==> config.mk <==
export PLATFORM = asap7
export DESIGN_NAME = mem_uart_dump
export DESIGN_NICKNAME = d
export VERILOG_FILES = /design/src/rtl/mem_uart_pkg.sv /design/src/rtl/sw_rise_detect.sv /design/src/rtl/mem_uart_dump.sv
export SDC_FILE = /design/constraint.sdc
export NUM_CORES = 1
export LEC_CHECK = 0
export BUFFER_PORTS_ARGS = -buffer_cell BUFx2_ASAP7_75t_R
export CAP_MARGIN = 5
export CELL_PAD_IN_SITES_DETAIL_PLACEMENT = 1
export CELL_PAD_IN_SITES_GLOBAL_PLACEMENT = 1
export CORE_AREA = 1 1 7.8 8
export CORNER = BC
export DETAILED_ROUTE_END_ITERATION = 6
export DIE_AREA = 0 0 8.8 9
export PLACE_DENSITY = 0.9
export SLEW_MARGIN = 0
export SYNTH_ARGS = -nofsm -noshare
export SYNTH_HDL_FRONTEND = slang
export SYNTH_HIERARCHICAL = 1
export SYNTH_MINIMUM_KEEP_SIZE = 0
export SYNTH_SLANG_ARGS = --single-unit
==> constraint.sdc <==
# times in ps, capacitances in fF
create_clock -name clk -period 212 [get_ports clk]
set_input_delay 10.6 -clock clk [delete_from_list [all_inputs] [get_ports clk]]
set_output_delay 10.6 -clock clk [all_outputs]
set_load 5 [all_outputs]
==> src/rtl/mem_uart_pkg.sv <==
// Shared types and constants for the memory <-> UART controllers.
// Defining MEM_UART_DUMP_CRLF_EN adds the CR/LF trailer states to the dump FSM.
package mem_uart_pkg;

   localparam int         DEFAULT_DEPTH = 4;
   localparam logic [7:0] ASCII_CR      = 8'h0D;
   localparam logic [7:0] ASCII_LF      = 8'h0A;

   typedef enum logic [3:0] {
      S_IDLE,
      S_ADDR,
      S_RDWAIT,
      S_SEND,
      S_HOLD,
      S_WAIT,
      S_NEXT,
`ifdef MEM_UART_DUMP_CRLF_EN
      S_CR,
      S_LF,
`endif
      S_FIN
   } dump_state_t;

   // Which byte the shared HOLD/WAIT handshake is currently finishing.
   typedef enum logic [1:0] {
      PH_DATA,
      PH_CR,
      PH_LF
   } dump_phase_t;

endpackage

==> src/rtl/sw_rise_detect.sv <==
// Rising-edge pulse from an already synchronized, debounced push switch.
// The previous level is registered; the pulse is high for the cycle where the switch first reads 1.
module sw_rise_detect (
   input  logic clk,
   input  logic n_rst,
   input  logic i_sw,
   output logic o_rise
);

   logic r_sw_prev;

   // NOTE: flops use non-blocking assignments with an async active-low reset.
   always_ff @(posedge clk or negedge n_rst) begin
      if (!n_rst) r_sw_prev <= 1'b0;
      else        r_sw_prev <= i_sw;
   end

   assign o_rise = i_sw & ~r_sw_prev;

endmodule

==> src/rtl/mem_uart_dump.sv <==
// Memory-to-UART dump: on a switch press, sends every valid memory byte to the UART TX.
// Defining MEM_UART_DUMP_CRLF_EN appends CR, LF after the data bytes.
module mem_uart_dump
   import mem_uart_pkg::*;
#(
   parameter int D_WIDTH = 8,
   parameter int A_WIDTH = 3,
   parameter int DEPTH   = DEFAULT_DEPTH
) (
   input  logic               clk,
   input  logic               n_rst,
   input  logic               push_sw,
   input  logic [A_WIDTH-1:0] wr_count,
   output logic [A_WIDTH-1:0] raddr,
   input  logic [D_WIDTH-1:0] rdata,
   output logic               tx_start,
   output logic [7:0]         tx_data,
   input  logic               tx_busy,
   output logic               busy,
   output logic               done
);

   dump_state_t        r_state, w_state_next;
   logic [A_WIDTH-1:0] r_idx, w_idx_next;
   logic [A_WIDTH-1:0] r_cnt, w_cnt_next, w_cnt_sat;
   logic [A_WIDTH-1:0] r_raddr;
   logic [7:0]         r_tx_data, w_tx_byte;
   logic               r_tx_start, r_busy, r_done;
   logic               w_rise, w_tx_load;
`ifdef MEM_UART_DUMP_CRLF_EN
   dump_phase_t        r_phase;
`endif

   sw_rise_detect u_sw_rise (
      .clk    (clk),
      .n_rst  (n_rst),
      .i_sw   (push_sw),
      .o_rise (w_rise)
   );

   assign w_cnt_sat = (wr_count > A_WIDTH'(DEPTH)) ? A_WIDTH'(DEPTH) : wr_count;

   always_comb begin
      // NOTE: every combinational output is defaulted first so no path infers a latch.
      w_state_next = r_state;
      w_idx_next   = r_idx;
      w_cnt_next   = r_cnt;
      case (r_state)
         S_IDLE: begin
            if (w_rise) begin
               w_cnt_next = w_cnt_sat;
               if (w_cnt_sat != '0) w_state_next = S_ADDR;
               else
`ifdef MEM_UART_DUMP_CRLF_EN
                  w_state_next = S_CR;
`else
                  w_state_next = S_FIN;
`endif
            end
         end
         S_ADDR:   w_state_next = S_RDWAIT;
         S_RDWAIT: w_state_next = S_SEND;
         S_SEND:   w_state_next = S_HOLD;
         S_HOLD:   w_state_next = S_WAIT;
         S_WAIT: begin
            if (!tx_busy) begin
`ifdef MEM_UART_DUMP_CRLF_EN
               case (r_phase)
                  PH_CR:   w_state_next = S_LF;
                  PH_LF:   w_state_next = S_FIN;
                  default: w_state_next = S_NEXT;
               endcase
`else
               w_state_next = S_NEXT;
`endif
            end
         end
         S_NEXT: begin
            if (r_idx == r_cnt - A_WIDTH'(1)) begin
`ifdef MEM_UART_DUMP_CRLF_EN
               w_state_next = S_CR;
`else
               w_state_next = S_FIN;
`endif
            end else begin
               w_idx_next   = r_idx + A_WIDTH'(1);
               w_state_next = S_ADDR;
            end
         end
`ifdef MEM_UART_DUMP_CRLF_EN
         S_CR:     w_state_next = S_HOLD;
         S_LF:     w_state_next = S_HOLD;
`endif
         S_FIN: begin
            w_idx_next   = '0;
            w_state_next = S_IDLE;
         end
         default:  w_state_next = S_IDLE;
      endcase
   end

   // Outputs are registered from the next state so each lines up with the state it belongs to.
   always_comb begin
      w_tx_load = 1'b0;
      w_tx_byte = rdata[7:0];
      case (w_state_next)
         S_SEND: w_tx_load = 1'b1;
`ifdef MEM_UART_DUMP_CRLF_EN
         S_CR: begin
            w_tx_load = 1'b1;
            w_tx_byte = ASCII_CR;
         end
         S_LF: begin
            w_tx_load = 1'b1;
            w_tx_byte = ASCII_LF;
         end
`endif
         default: w_tx_load = 1'b0;
      endcase
   end

   always_ff @(posedge clk or negedge n_rst) begin
      if (!n_rst) begin
         r_state    <= S_IDLE;
         r_idx      <= '0;
         r_cnt      <= '0;
         r_raddr    <= '0;
         r_tx_data  <= 8'h00;
         r_tx_start <= 1'b0;
         r_busy     <= 1'b0;
         r_done     <= 1'b0;
`ifdef MEM_UART_DUMP_CRLF_EN
         r_phase    <= PH_DATA;
`endif
      end else begin
         r_state    <= w_state_next;
         r_idx      <= w_idx_next;
         r_cnt      <= w_cnt_next;
         r_tx_start <= w_tx_load;
         r_busy     <= (w_state_next != S_IDLE);
         r_done     <= (w_state_next == S_FIN);
         if (w_state_next == S_ADDR) r_raddr   <= w_idx_next;
         if (w_tx_load)              r_tx_data <= w_tx_byte;
`ifdef MEM_UART_DUMP_CRLF_EN
         if (w_state_next == S_SEND)    r_phase <= PH_DATA;
         else if (w_state_next == S_CR) r_phase <= PH_CR;
         else if (w_state_next == S_LF) r_phase <= PH_LF;
`endif
      end
   end

   assign raddr    = r_raddr;
   assign tx_start = r_tx_start;
   assign tx_data  = r_tx_data;
   assign busy     = r_busy;
   assign done     = r_done;

endmodule

# Word-level counts from Yosys, hierarchy flattened
# Cells that the tools add are included.
[totals] inputBits=15 reg_bits=25 elab_cells=38 output_inout_bits=14
[classes] n_bitwise=2 eq_ne=11 mux=9 add_sub_neg=2 n_lt_le_gt_ge=1 n_reduce_logical=4
[ops] cell="case mux 4 bit (7 select lines)" count=1
[ops] cell="equality test 4 x 3 -> 1 bit, second input constant" count=5
[ops] cell="equality test 4 x 2 -> 1 bit, second input constant" count=3
[ops] cell="two-way mux 3 bit" count=4
[ops] cell="equality test 4 x 1 -> 1 bit, second input constant" count=2
[ops] cell="two-way mux 4 bit" count=2
[ops] cell="case mux 3 bit (2 select lines)" count=1
[ops] cell="logical NOT 4 bit" count=1
[ops] cell="nonzero test 4 bit" count=1
[ops] cell="adder 3 x 1 -> 3 bit, second input constant" count=1
[ops] cell="equality test 3 bit" count=1
[ops] cell="greater-than comparator 3 bit, second input constant" count=1
[ops] cell="nonzero test 3 bit" count=1
[ops] cell="subtractor 3 x 1 -> 3 bit, second input constant" count=1
[ops] cell="AND reduction 2 bit" count=1
[ops] cell="bitwise AND 1 bit" count=1
[ops] cell="two-way mux 1 bit" count=1
[ops] cell="inverter 1 bit" count=1

# Logic depth before layout (Yosys ltp)
# Gate-level depths: netlist (run 1).
[depth] word_depth=8 mapped_depth=8 mapped_depth_nobuf=7

# Hierarchy
# The synthesis (run 1) kept the hierarchy.
[modules_own_cells] mod="mem_uart_dump" area_each_um2=18.837 cells_per_inst=131 instances=1
[modules_own_cells] mod="sw_rise_detect" area_each_um2=0.569 cells_per_inst=3 instances=1

# Worst setup path before layout (run 1)
# No wires, ideal clock.
[synth_path] kind="flip-flop to flip-flop" from="reg r_idx[0]" to="reg r_raddr[0], in the netlist raddr[0]" t_arrival_ps=181.5 period_less_slack_ps=196.1 setup_ps=14.7 path_stages_with_launch=7 slack_ps=15.9 path_cell_list="DFFASRHQNx1 INVx2 AND4x1 OA31x2 OAI21x1 NAND3x1 OA21x2"
[synth_between] elab_chain_len=4 elab_cells_between_ends=7 cone_classes="1 x add/sub; 2 x eq/ne; 4 x mux"
[synth_rtl] item="from (decl)" line_no="mem_uart_dump.sv:24" rtl="logic [A_WIDTH-1:0] r_idx, w_idx_next;"
[synth_rtl] item="from (signal assigned)" line_no="mem_uart_dump.sv:137" rtl="r_idx <= w_idx_next;"
[synth_rtl] item="equality test 3 bit" line_no="mem_uart_dump.sv:79" rtl="if (r_idx == r_cnt - A_WIDTH'(1)) begin"
[synth_rtl] item="two-way mux 3 bit" line_no="mem_uart_dump.sv:79"
[synth_rtl] item="case mux 4 bit (7 select lines)" line_no="mem_uart_dump.sv:48" rtl="case (r_state)"
[synth_rtl] item="equality test 4 x 1 -> 1 bit" line_no="mem_uart_dump.sv:142" rtl="if (w_state_next == S_ADDR) r_raddr <= w_idx_next;"
[synth_rtl] item="to (signal assigned)" line_no="mem_uart_dump.sv:142"
[synth_rtl] item="to (decl)" line_no="mem_uart_dump.sv:26" rtl="logic [A_WIDTH-1:0] r_raddr;"
# Parallel ways exist; a longest one is shown, timed or not.
# A chain may end at the register's enable or synchronous reset.

# Worst setup path in the final report (run 1)
[layout_path] from="reg r_state[0]" to="reg r_raddr[1], in the netlist raddr[1]"
[layout_between] elab_chain_len=3 elab_cells_between_ends=13 cone_classes="8 x eq/ne; 4 x mux; 1 x reduce/logical"
[layout_rtl] item="from (decl)" line_no="mem_uart_dump.sv:23" rtl="dump_state_t r_state, w_state_next;"
[layout_rtl] item="from (signal assigned)" line_no="mem_uart_dump.sv:136" rtl="r_state <= w_state_next;"
[layout_rtl] item="equality test 4 x 3 -> 1 bit, or another cell as far along" line_no="mem_uart_dump.sv:48"
[layout_rtl] item="case mux 4 bit (7 select lines)" line_no="mem_uart_dump.sv:48"
[layout_rtl] item="equality test 4 x 1 -> 1 bit" line_no="mem_uart_dump.sv:142"
# Parallel ways exist; a longest one is shown, timed or not.

==> flow_summary.toml, run 1 <==
[critical_path]
r2r_start = "r_state[0]"
crit_path_start_kind = "register"
worst-path-max-fanout = 6
r2r_slack_ps = 12
r2r_cells = 7
worst-endpoint-required_ps = 237
worstSetupPathType = "register to register"
worstPathArrival_ps = 226
critPathCaptureType = "register"
r2r_end = "raddr[1]"

[outcome]
run_status = "finished clean"

[sta]
finalClockSkew_ps = 5.241
tightest_slew_ps = 77.87
hold_violations = 0
fin_crit_ps = 200.4
setup_tns_ps = 0
fin_crit_sh_pct = 94.54
rsz0062_at_grt = "no"
slew_violations = 0
max_freq_ghz = 4.990
slew_headroom_pct = 75.67
setup_violations = 0

[die]
core_area_um2 = 45.56
initial_core_util_pct = 42.59
die_area_um2 = 79.20
die_w_um = 8.800
die_h_um = 9
num_io_pins = 29
rows = 25

[global_route]
grt_start_max_net_pins = 25
grt.total_usage_pct = 6.941
grt_overflow = 0
grt_pass1_vias = 1480
grt_first_pass_wirelength_um = 668

[routing]
first_pass_iters = 2
routedWlPerCell_um = 1.581
m3_length_um = 223
m2_length_um = 132
drt_iter0_drc = 8
wl_um = 408
drcViolationCount = 0
postRouteAntennaNets = 0
via_per_inst = 5.616
dr_total_vias = 1449
m4_length_um = 33

[pwr]
p_leak_uw = 0.01220
p_per_area_nw_per_um2 = 40660
ir_drop_mv = 5.205

[finish]
multiInputGateArea_um2 = 8.354
drive_gt1_share_pct = 47.60
nets = 224
seqCellArea_um2 = 9.098
finish.instance_area_um2 = 25.53
antenna_cells = 0
syn_to_final_growth_pct = 31.56
fill_cells = 349

[logic_synthesis]
synth_area_leaders = "DFFASRHQNx1 47%, OA21x2 5.8%, AO21x1 5.4%"
synth_area_leader_cell = "DFFASRHQNx1"
ys_warn_count = 33
ys_types = 35
postSynthCellCount = 134
syn-mean-instance-area_um2 = 0.1448
ys_seq_area_share_pct = 46.88
netlist_area_um2 = 19.41
yosys_register_bits = 24
async_flop_share_pct = 100.0
postSynth.topFlopCell = "DFFASRHQNx1"
synth_top_area_share_pct = 46.88

[worst_hold_path]
hold_depth = 4
holdPathEnd = "r_cnt[1]"
hold_path_class = "primary input to register"
min-delay-start = "wr_count[1]"

[clocking]
clk_path_buf_depth = 2
clk_latency_ps = 39
postCtsSetupBuffers = 0
clock_sinks = 24
cts_hold_buf = 18
numCtsBuffers = 3
cts-root-buf = "BUFx2"
ctsResizeCount = 0
cts_tree = "built"
htree_levels = 1
clk_pin_slew_ps = 33

[place]
portBuffers = 28
dp_hpwl_um = 315.2
routabilityCongestion = 0.5053
placed_cell_area_um2 = 23.85

[run]
maxCapViolations = 0
[registers in the layout (all words and copies together) (netlist names)]
register and cells:
tx_data 8, done 1, tx_start 1, r_state 3, busy 1, r_cnt 3, u_sw_rise/r_sw_prev 1, raddr 3
r_idx 3
[worst max path at each step]
stage | from | to | slack, ps | cells past startpoint
floorplan | r_idx[0] | raddr[0] | 16 | 6
global route | r_state[0] | raddr[1] | 6 | 7
global placement | r_idx[2] | raddr[0] | 20 | 6
CTS | r_state[0] | raddr[1] | 14 | 7
detailed placement | r_idx[2] | raddr[1] | 16 | 6
finish | r_state[0] | raddr[1] | 12 | 7
[cell type report]
| cell class | count | share of cell area (%) |
|---|---|---|
| Timing Repair Buffer | 54 | 15.82 |
| Tie cell | 24 | 4.112 |
| Clock inverter | 1 | 0.2856 |
| Sequential cell | 24 | 35.64 |
| Tap cell | 50 | 5.711 |
| Multi-Input combinational cell | 76 | 32.72 |
| Clock buffer | 3 | 0.8567 |
| Inverter | 26 | 4.854 |
[synthesized netlist by cell type, types with 2 or more instances]
cell and number:
INVx1 21, OA21x2 11, BUFx3 3, OR2x2 3, INVx2 4, AND4x2 3, TIEHIx1 2, OR3x1 5
DFFASRHQNx1 24, NOR2x1 4, BUFx6f 2, AOI211x1 2, OAI21x1 3, AO21x1 12, AND2x2 8, AND3x1 5
AND4x1 2, AO31x2 3
[cells by family after synthesis]
logic type,synth area share (%)
and+or+nand+nor,19.38
AOI/OAI and AO/OA,21.94
buffers and inverters,9.617
DFF,46.88
xor gates and xnor gates,1.728
other,0.4508
[per-stage QoR]
stage	hold WS (ps)	total power (uW)	setup slack (ps)	utilization, %	instances
after floorplan	-6.304	857.4	15.88	-	156
after global placement	13.02	939.9	20.27	52.35	235
after detailed placement	13.25	958.8	16.10	52.35	235
after CTS	2.603	1040	14.07	55.87	257
after global routing	1.767	1075	6.297	56.03	258
final	3.999	1038	11.58	56.03	258
[worst max-delay path, stage by stage (launching register included)]
cell and delay, ps:
DFFASRHQNx1 58, BUFx3 22, INVx1 8, AO22x1 23
AO21x1 17, AND2x2 20, NAND3x1 19, OA21x2 19
[cell usage in the layout (no fill, tap or decap), drive strengths merged, types with 4 or more instances in the layout]
cell type / count
BUF: 57
INV: 27
DFFASRHQN: 24
TIEHI: 24
AO21: 13
OA21: 11
AND2: 9
OR3: 6
AND3: 6
AND4: 5
NOR2: 4
[power breakdown]
group          internal [uW]  total [uW]  switching (uW)
clock                   22.1        77.3            55.2
combinational            288         621             333
sequential               276         340            63.8
total                    586        1040             452
[routing by layer]
layer	GRT usage [%]	part of all wire (%)	up-vias
M7	0	0	-
M1	-	-	561
M4	2.552	8.1	21
M6	0	0	0
M5	3.093	4.7	0
M2	12.59	32	804
M3	15.52	55	63
(Power assumes the default switching activity.)
==> inputs of run 2 (changes only) <==
Settings changed: CELL_PAD_IN_SITES_DETAIL_PLACEMENT 1 to unset, CELL_PAD_IN_SITES_GLOBAL_PLACEMENT 1 to unset, CORE_AREA 1 1 7.8 8 to 1 1 7.7 7.9, DIE_AREA 0 0 8.8 9 to 0 0 8.7 8.9, PLACE_DENSITY 0.9 to 0.79.
==> run 2 against run 1 <==
Critical endpoint is now raddr[2]. Via count decreased by 5.3%. Global-route usage decreased by 0.97 points. Sequential power decreased by 1%. Clock skew decreased by 2.4 ps. Core utilization increased by 0.59 points. Maximum frequency increased by 0.17%. Sequential cell count unchanged. Highest routed layer unchanged. Critical path depth decreased by 1. Non-clock buffer count decreased by 1.
==> flow_summary.toml, run 2 (synthesis results as in run 1) <==
[place]
dp_hpwl_um = 266.6
placed_cell_area_um2 = 23.85
routabilityCongestion = 0.4851
portBuffers = 28

[sta]
finalClockSkew_ps = 2.798
slew_headroom_pct = 76.17
fin_crit_sh_pct = 94.37
fin_crit_ps = 200.1
rsz0062_at_grt = "no"
setup_violations = 0
hold_violations = 0
setup_tns_ps = 0
max_freq_ghz = 4.998
tightest_slew_ps = 76.25
slew_violations = 0

[outcome]
run_status = "finished clean"

[finish]
nets = 223
syn_to_final_growth_pct = 30.80
mostFrequentLayoutCells = "49 x BUFx2, 24 x DFFASRHQNx1, 24 x TIEHIx1"
finish.instance_area_um2 = 25.38
largest_reg_flops = 8
antenna_cells = 0
drive_gt1_share_pct = 47.09
final_common_cell = "BUFx2"
fill_cells = 237

[critical_path]
slowest_stage = "DFFASRHQNx1"
worst-path-max-fanout = 4
slowest_delay_ps = 57
worstPathArrival_ps = 223
worst-endpoint-required_ps = 235
critPathCaptureType = "register"
crit_chain = "XOR2x1 -> AND5x1 -> OAI21x1 -> BUFx3 -> AO31x2 -> OA21x2"
crit_path_start_kind = "register"
worstSetupPathType = "register to register"

[routing]
wl_um = 350
dr_total_vias = 1372
routedWlPerCell_um = 1.367
drcViolationCount = 0
drt_iter0_drc = 18
postRouteAntennaNets = 0
via_per_inst = 5.359
first_pass_iters = 4

[pwr]
p_per_area_nw_per_um2 = 40090
ir_drop_mv = 6.414
p_leak_uw = 0.01214
power_uw = 1018

[worst_hold_path]
hold_path_class = "primary input to async pin"

[die]
die_h_um = 8.900
num_io_pins = 29
die_area_um2 = 77.43
rows = 25
core_area_um2 = 44.83
die_w_um = 8.700
initial_core_util_pct = 43.28

[global_route]
grt_first_pass_wirelength_um = 597
grt.total_usage_pct = 5.969
grt_pass1_vias = 1283
grt_start_max_net_pins = 25
grt_overflow = 0

[clocking]
postCtsSetupBuffers = 0
clk_path_buf_depth = 2
clock_sinks = 24
cts-root-buf = "BUFx2"
cts_tree = "built"
numCtsBuffers = 3
htree_levels = 1
clk_latency_ps = 35
clk_pin_slew_ps = 27

[run]
maxCapViolations = 0
run 2: cell count changes in the layout (fill, tap and decap cells not counted), sizes merged:
cell	before	now
INV	27	26
BUF	57	56
run 2: report_power, final:
| group | total, uW | leakage, uW | switching (uW) | internal (uW) |
|---|---|---|---|---|
| Clock | 67.1 | 0.000130 | 47.6 | 19.5 |
| Combinational | 615 | 0.00923 | 328 | 286 |
| Sequential | 336 | 0.00278 | 60.2 | 276 |
run 2: path summary, 6_finish.rpt:
kind	startpoint	to	slack [ps]	cells after the start
worst max-delay path	r_idx[2]	raddr[2]	12	6
worst min-delay path	n_rst	tx_data[5]	4	3
worst max register to register	r_idx[2]	raddr[2]	12	6
worst min register to register	tx_data[2]	tx_data[2]	48	2
max in group asynchronous	n_rst	r_cnt[0]	188	3
min in group clk	wr_count[0]	r_cnt[0]	7	4
run 2: metrics by stage:
step / hold slack (ps) / util (%) / std cells / worst slack, ps
5_1_grt: 5.637 / 56.62 / 256 / 5.395
4_1_cts: 6.419 / 56.62 / 256 / 11.45
3_5_place_dp: 13.14 / 53.20 / 235 / 15.68
3_3_place_gp: 12.83 / 53.20 / 235 / 17.68
6_report: 4.445 / 56.62 / 256 / 11.93
2_1_floorplan: -6.304 / - / 156 / 15.88
run 2: per-layer routing:
metal / GRT usage [%] / wire [um] / up-vias
M7: 0 / 0 / -
M6: 0 / 0 / 0
M5: 1.531 / 7 / 0
M4: 1.691 / 29 / 9
M3: 12.67 / 173 / 59
M2: 12.87 / 140 / 746
M1: - / - / 558
run 2: final cells by class:
cell class | count | area (um^2) | area share (%)
tie cells | 24 | 1.050 | 4.136
repair buffers | 53 | 3.966 | 15.62
flip-flops and latches | 24 | 9.098 | 35.84
multi-input cells | 76 | 8.354 | 32.91
inverters | 26 | 1.239 | 4.882
clock buffers | 3 | 0.2187 | 0.8616
well taps | 50 | 1.458 | 5.744
run 2: what timing repair did:
action	CTS	global route
endpoints found under the setup margin	0	0
hold endpoints to repair	37	0
resized for setup	0	0
hold buffers	18	0
run 2: critical path, delay by kind of cell, from the launching register on:
kind            cells  cell delay (ps)
flops               1               57
compound gates      3               54
simple gates        1               29
xor+xnor            1               25
buf+inv             1               21
==> inputs of run 3 (changes only) <==
Settings changed: ABC_AREA set to 1, CELL_PAD_IN_SITES_DETAIL_PLACEMENT set to 0, CELL_PAD_IN_SITES_GLOBAL_PLACEMENT set to 2, CORE_AREA 1 1 7.7 7.9 to 1 1 8.7 8.9, DIE_AREA 0 0 8.7 8.9 to 0 0 9.7 9.9, PLACE_DENSITY 0.79 to 0.89, SYNTH_HIERARCHICAL 1 to unset, SYNTH_MINIMUM_KEEP_SIZE 0 to unset.
==> run 3 against run 2 <==
Maximum frequency up 0.95%. Setup slack better by 1.9 ps. Highest routed layer unchanged. Combinational power up 3.7%. Clock skew up 0.65 ps. Cell count up 13%. Core utilization down 9.5 points. Global-route usage down 1.2 points.
==> flow_summary.toml, run 3 <==
[logic_synthesis]
ys_seq_area_share_pct = 44.86
ys_types = 24
yosys_register_bits = 24
synth-simple-area-share_pct = 26.10
synth_fa_ha_area_share_pct = 0
netlist_area_um2 = 20.28
synth_common_cells = "30 x INVx1, 24 x DFFASRHQNx1, 22 x NOR2x1"
synth_area_leader_cell = "DFFASRHQNx1"
synth_compound_area_share_pct = 15.82
postSynthCellCount = 148
synth_area_leaders = "DFFASRHQNx1 45%, NOR2x1 9.5%, INVx1 6.5%"
ys_warn_count = 1
synth_xor_area_share_pct = 4.817
postSynth.topFlopCell = "DFFASRHQNx1"
syn-mean-instance-area_um2 = 0.1370
synth_top_area_share_pct = 44.86
synth.most_common_cell = "INVx1"
synth_comb_area_leader = "simple AND/OR/NAND/NOR gates"
async_flop_share_pct = 100.0

[die]
rows = 28
num_io_pins = 29
core_area_um2 = 57.97
die_area_um2 = 96.03
die_h_um = 9.900
die_w_um = 9.700
initial_core_util_pct = 34.99

[critical_path]
worst-endpoint-required_ps = 236
crit_chain = "AND2x2 -> XNOR2x2 -> NAND2x2 -> OAI21x1 -> NOR3x2 -> NAND2x1 -> NAND2x1"
critPathTopFamily = "simple AND/OR/NAND/NOR gates"
worstPathArrival_ps = 222
worst-path-max-fanout = 6
slowest_stage = "DFFASRHQNx1"
cpMostUsedCell = "NAND2x1"
r2r_slack_ps = 14
path_buf_inv = 0
crit_path_start_kind = "register"
slowest_delay_ps = 63
critPathCaptureType = "register"
worstSetupPathType = "register to register"

[clocking]
cts-root-buf = "BUFx2"
clk_pin_slew_ps = 32
clk_path_buf_depth = 2
postCtsSetupBuffers = 0
clk_latency_ps = 37
cts_tree = "built"
htree_levels = 1
clock_sinks = 24
numCtsBuffers = 3

[pwr]
p_leak_uw = 0.01266
swShare_pct = 48.44
ir_drop_mv = 6.829
p_per_area_nw_per_um2 = 37350
power_frac_comb_pct = 62.5
p_switching_uw = 494.5
pwr-share-clk_pct = 7.5
power_frac_seq_pct = 30.0
p_int_uw = 526.4

[routing]
drcViolationCount = 0
postRouteAntennaNets = 0
wl_um = 361
drt_iter0_drc = 19
dr_total_vias = 1448
via_per_inst = 5.028
first_pass_iters = 2
routedWlPerCell_um = 1.253

[global_route]
grt_overflow = 0
grt_pass1_vias = 1410
grt.total_usage_pct = 4.808
grt_first_pass_wirelength_um = 604
grt_start_max_net_pins = 25

[finish]
multiInputGateArea_um2 = 9.477
syn_to_final_growth_pct = 34.79
mostFrequentLayoutCells = "60 x BUFx2, 30 x INVx1, 24 x DFFASRHQNx1, 24 x TIEHIx1, 22 x NOR2x1"
largest_reg_flops = 8
drive_gt1_share_pct = 36.21
fill_cells = 334
layout.cells.non_filler = 288
nets = 248
seqCellArea_um2 = 9.098
antenna_cells = 0
final_common_cell = "BUFx2"

[sta]
holdWs_ps = 2.657
finalClockSkew_ps = 3.453
setup_violations = 0
rsz0062_at_grt = "no"
fin_crit_sh_pct = 93.48
setup_tns_ps = 0
slew_violations = 0
hold_violations = 0
slew_headroom_pct = 75.72
tightest_slew_ps = 77.69
fin_crit_ps = 198.2
max_freq_ghz = 5.046

[run]
maxCapViolations = 0

[outcome]
run_status = "finished clean"

[place]
dp_hpwl_um = 273.3
portBuffers = 28
dp.cells = 255
routabilityCongestion = 0.5153

[worst_hold_path]
hold_path_class = "primary input to async pin"
-- run 3: changes by cell type after synthesis, moves of 4 or more --
cell,before,now
NOR2x1,4,22
OR3x1,5,1
INVx1,21,30
OA21x2,11,2
OAI21x1,3,9
NAND2x1,1,11
AOI21x1,1,7
-- run 3: path summary, 6_finish.rpt --
| kind | depth (start not counted) | startpoint | endpoint |
|---|---|---|---|
| max | 7 | r_cnt[1] | raddr[0] |
| min | 3 | n_rst | tx_data[4] |
| max reg2reg | 7 | r_cnt[1] | raddr[0] |
| min reg2reg | 1 | r_cnt[2] | r_cnt[2] |
| max in group asynchronous | 3 | n_rst | u_sw_rise.r_sw_prev |
| min in group clk | 3 | tx_busy | r_state[0] |
-- run 3: metal layers --
| layer | routed length (um) | vias up | part of all wire (%) | track usage (%) |
|---|---|---|---|---|
| M1 | - | 590 | - | - |
| M2 | 129 | 775 | 36 | 9.280 |
| M3 | 187 | 55 | 52 | 10.31 |
| M6 | 0 | 0 | 0 | 0 |
| M4 | 18 | 28 | 5.0 | 0.8681 |
| M7 | 0 | - | 0 | 0 |
| M5 | 26 | 0 | 7.2 | 2.990 |
-- run 3: cell type report --
cell class,count,area share (%)
inverters,31,5.013
well taps,56,5.973
clock inverters,1,0.2667
repair buffers,60,16.16
tie cells,24,3.840
multi-input cells,89,34.67
clock buffers,3,0.8000
flip-flops and latches,24,33.28
-- run 3: worst reg2reg max path: stages (launching register included) --
cell and delay, ps:
DFFASRHQNx1 63, AND2x2 25, XNOR2x2 32, NAND2x2 15, OAI21x1 17, NOR3x2 15, NAND2x1 10, NAND2x1 8
-- run 3: logic make-up after synthesis --
family | count (synthesis)
buffers and inverters | 34
AND/OR/NAND/NOR | 53
AO/OA/AOI/OAI | 30
XOR/XNOR | 6
flip-flops | 24
other | 1
-- run 3: repair_timing --
action / 4_1_cts / 5_1_grt
resized for setup: 0 / 0
hold buffers: 29 / 0
setup endpoints to repair: 0 / 0
hold endpoints to repair: 36 / 0
-- run 3: power by group through the flow --
stage	registers, uW	logic (uW)	clock network, uW
2_1_floorplan	305	536	0
3_3_place_gp	311	623	0
3_5_place_dp	312	624	0
4_1_cts	306	642	78.8
5_1_grt	311	666	81.5
6_report	306	638	76.8
-- run 3: per-stage QoR --
| stage | area [um^2] | worst slack, ps | power (uW) | utilization (%) |
|---|---|---|---|---|
| 2_1_floorplan | 21.29 | 24.55 | 840.7 | - |
| 3_3_place_gp | 24.93 | 21.91 | 934.3 | 43.01 |
| 3_5_place_dp | 24.93 | 18.25 | 935.7 | 43.01 |
| 4_1_cts | 27.34 | 14.31 | 1028 | 47.16 |
| 5_1_grt | 27.34 | 7.990 | 1058 | 47.16 |
| 6_report | 27.34 | 13.82 | 1021 | 47.16 |
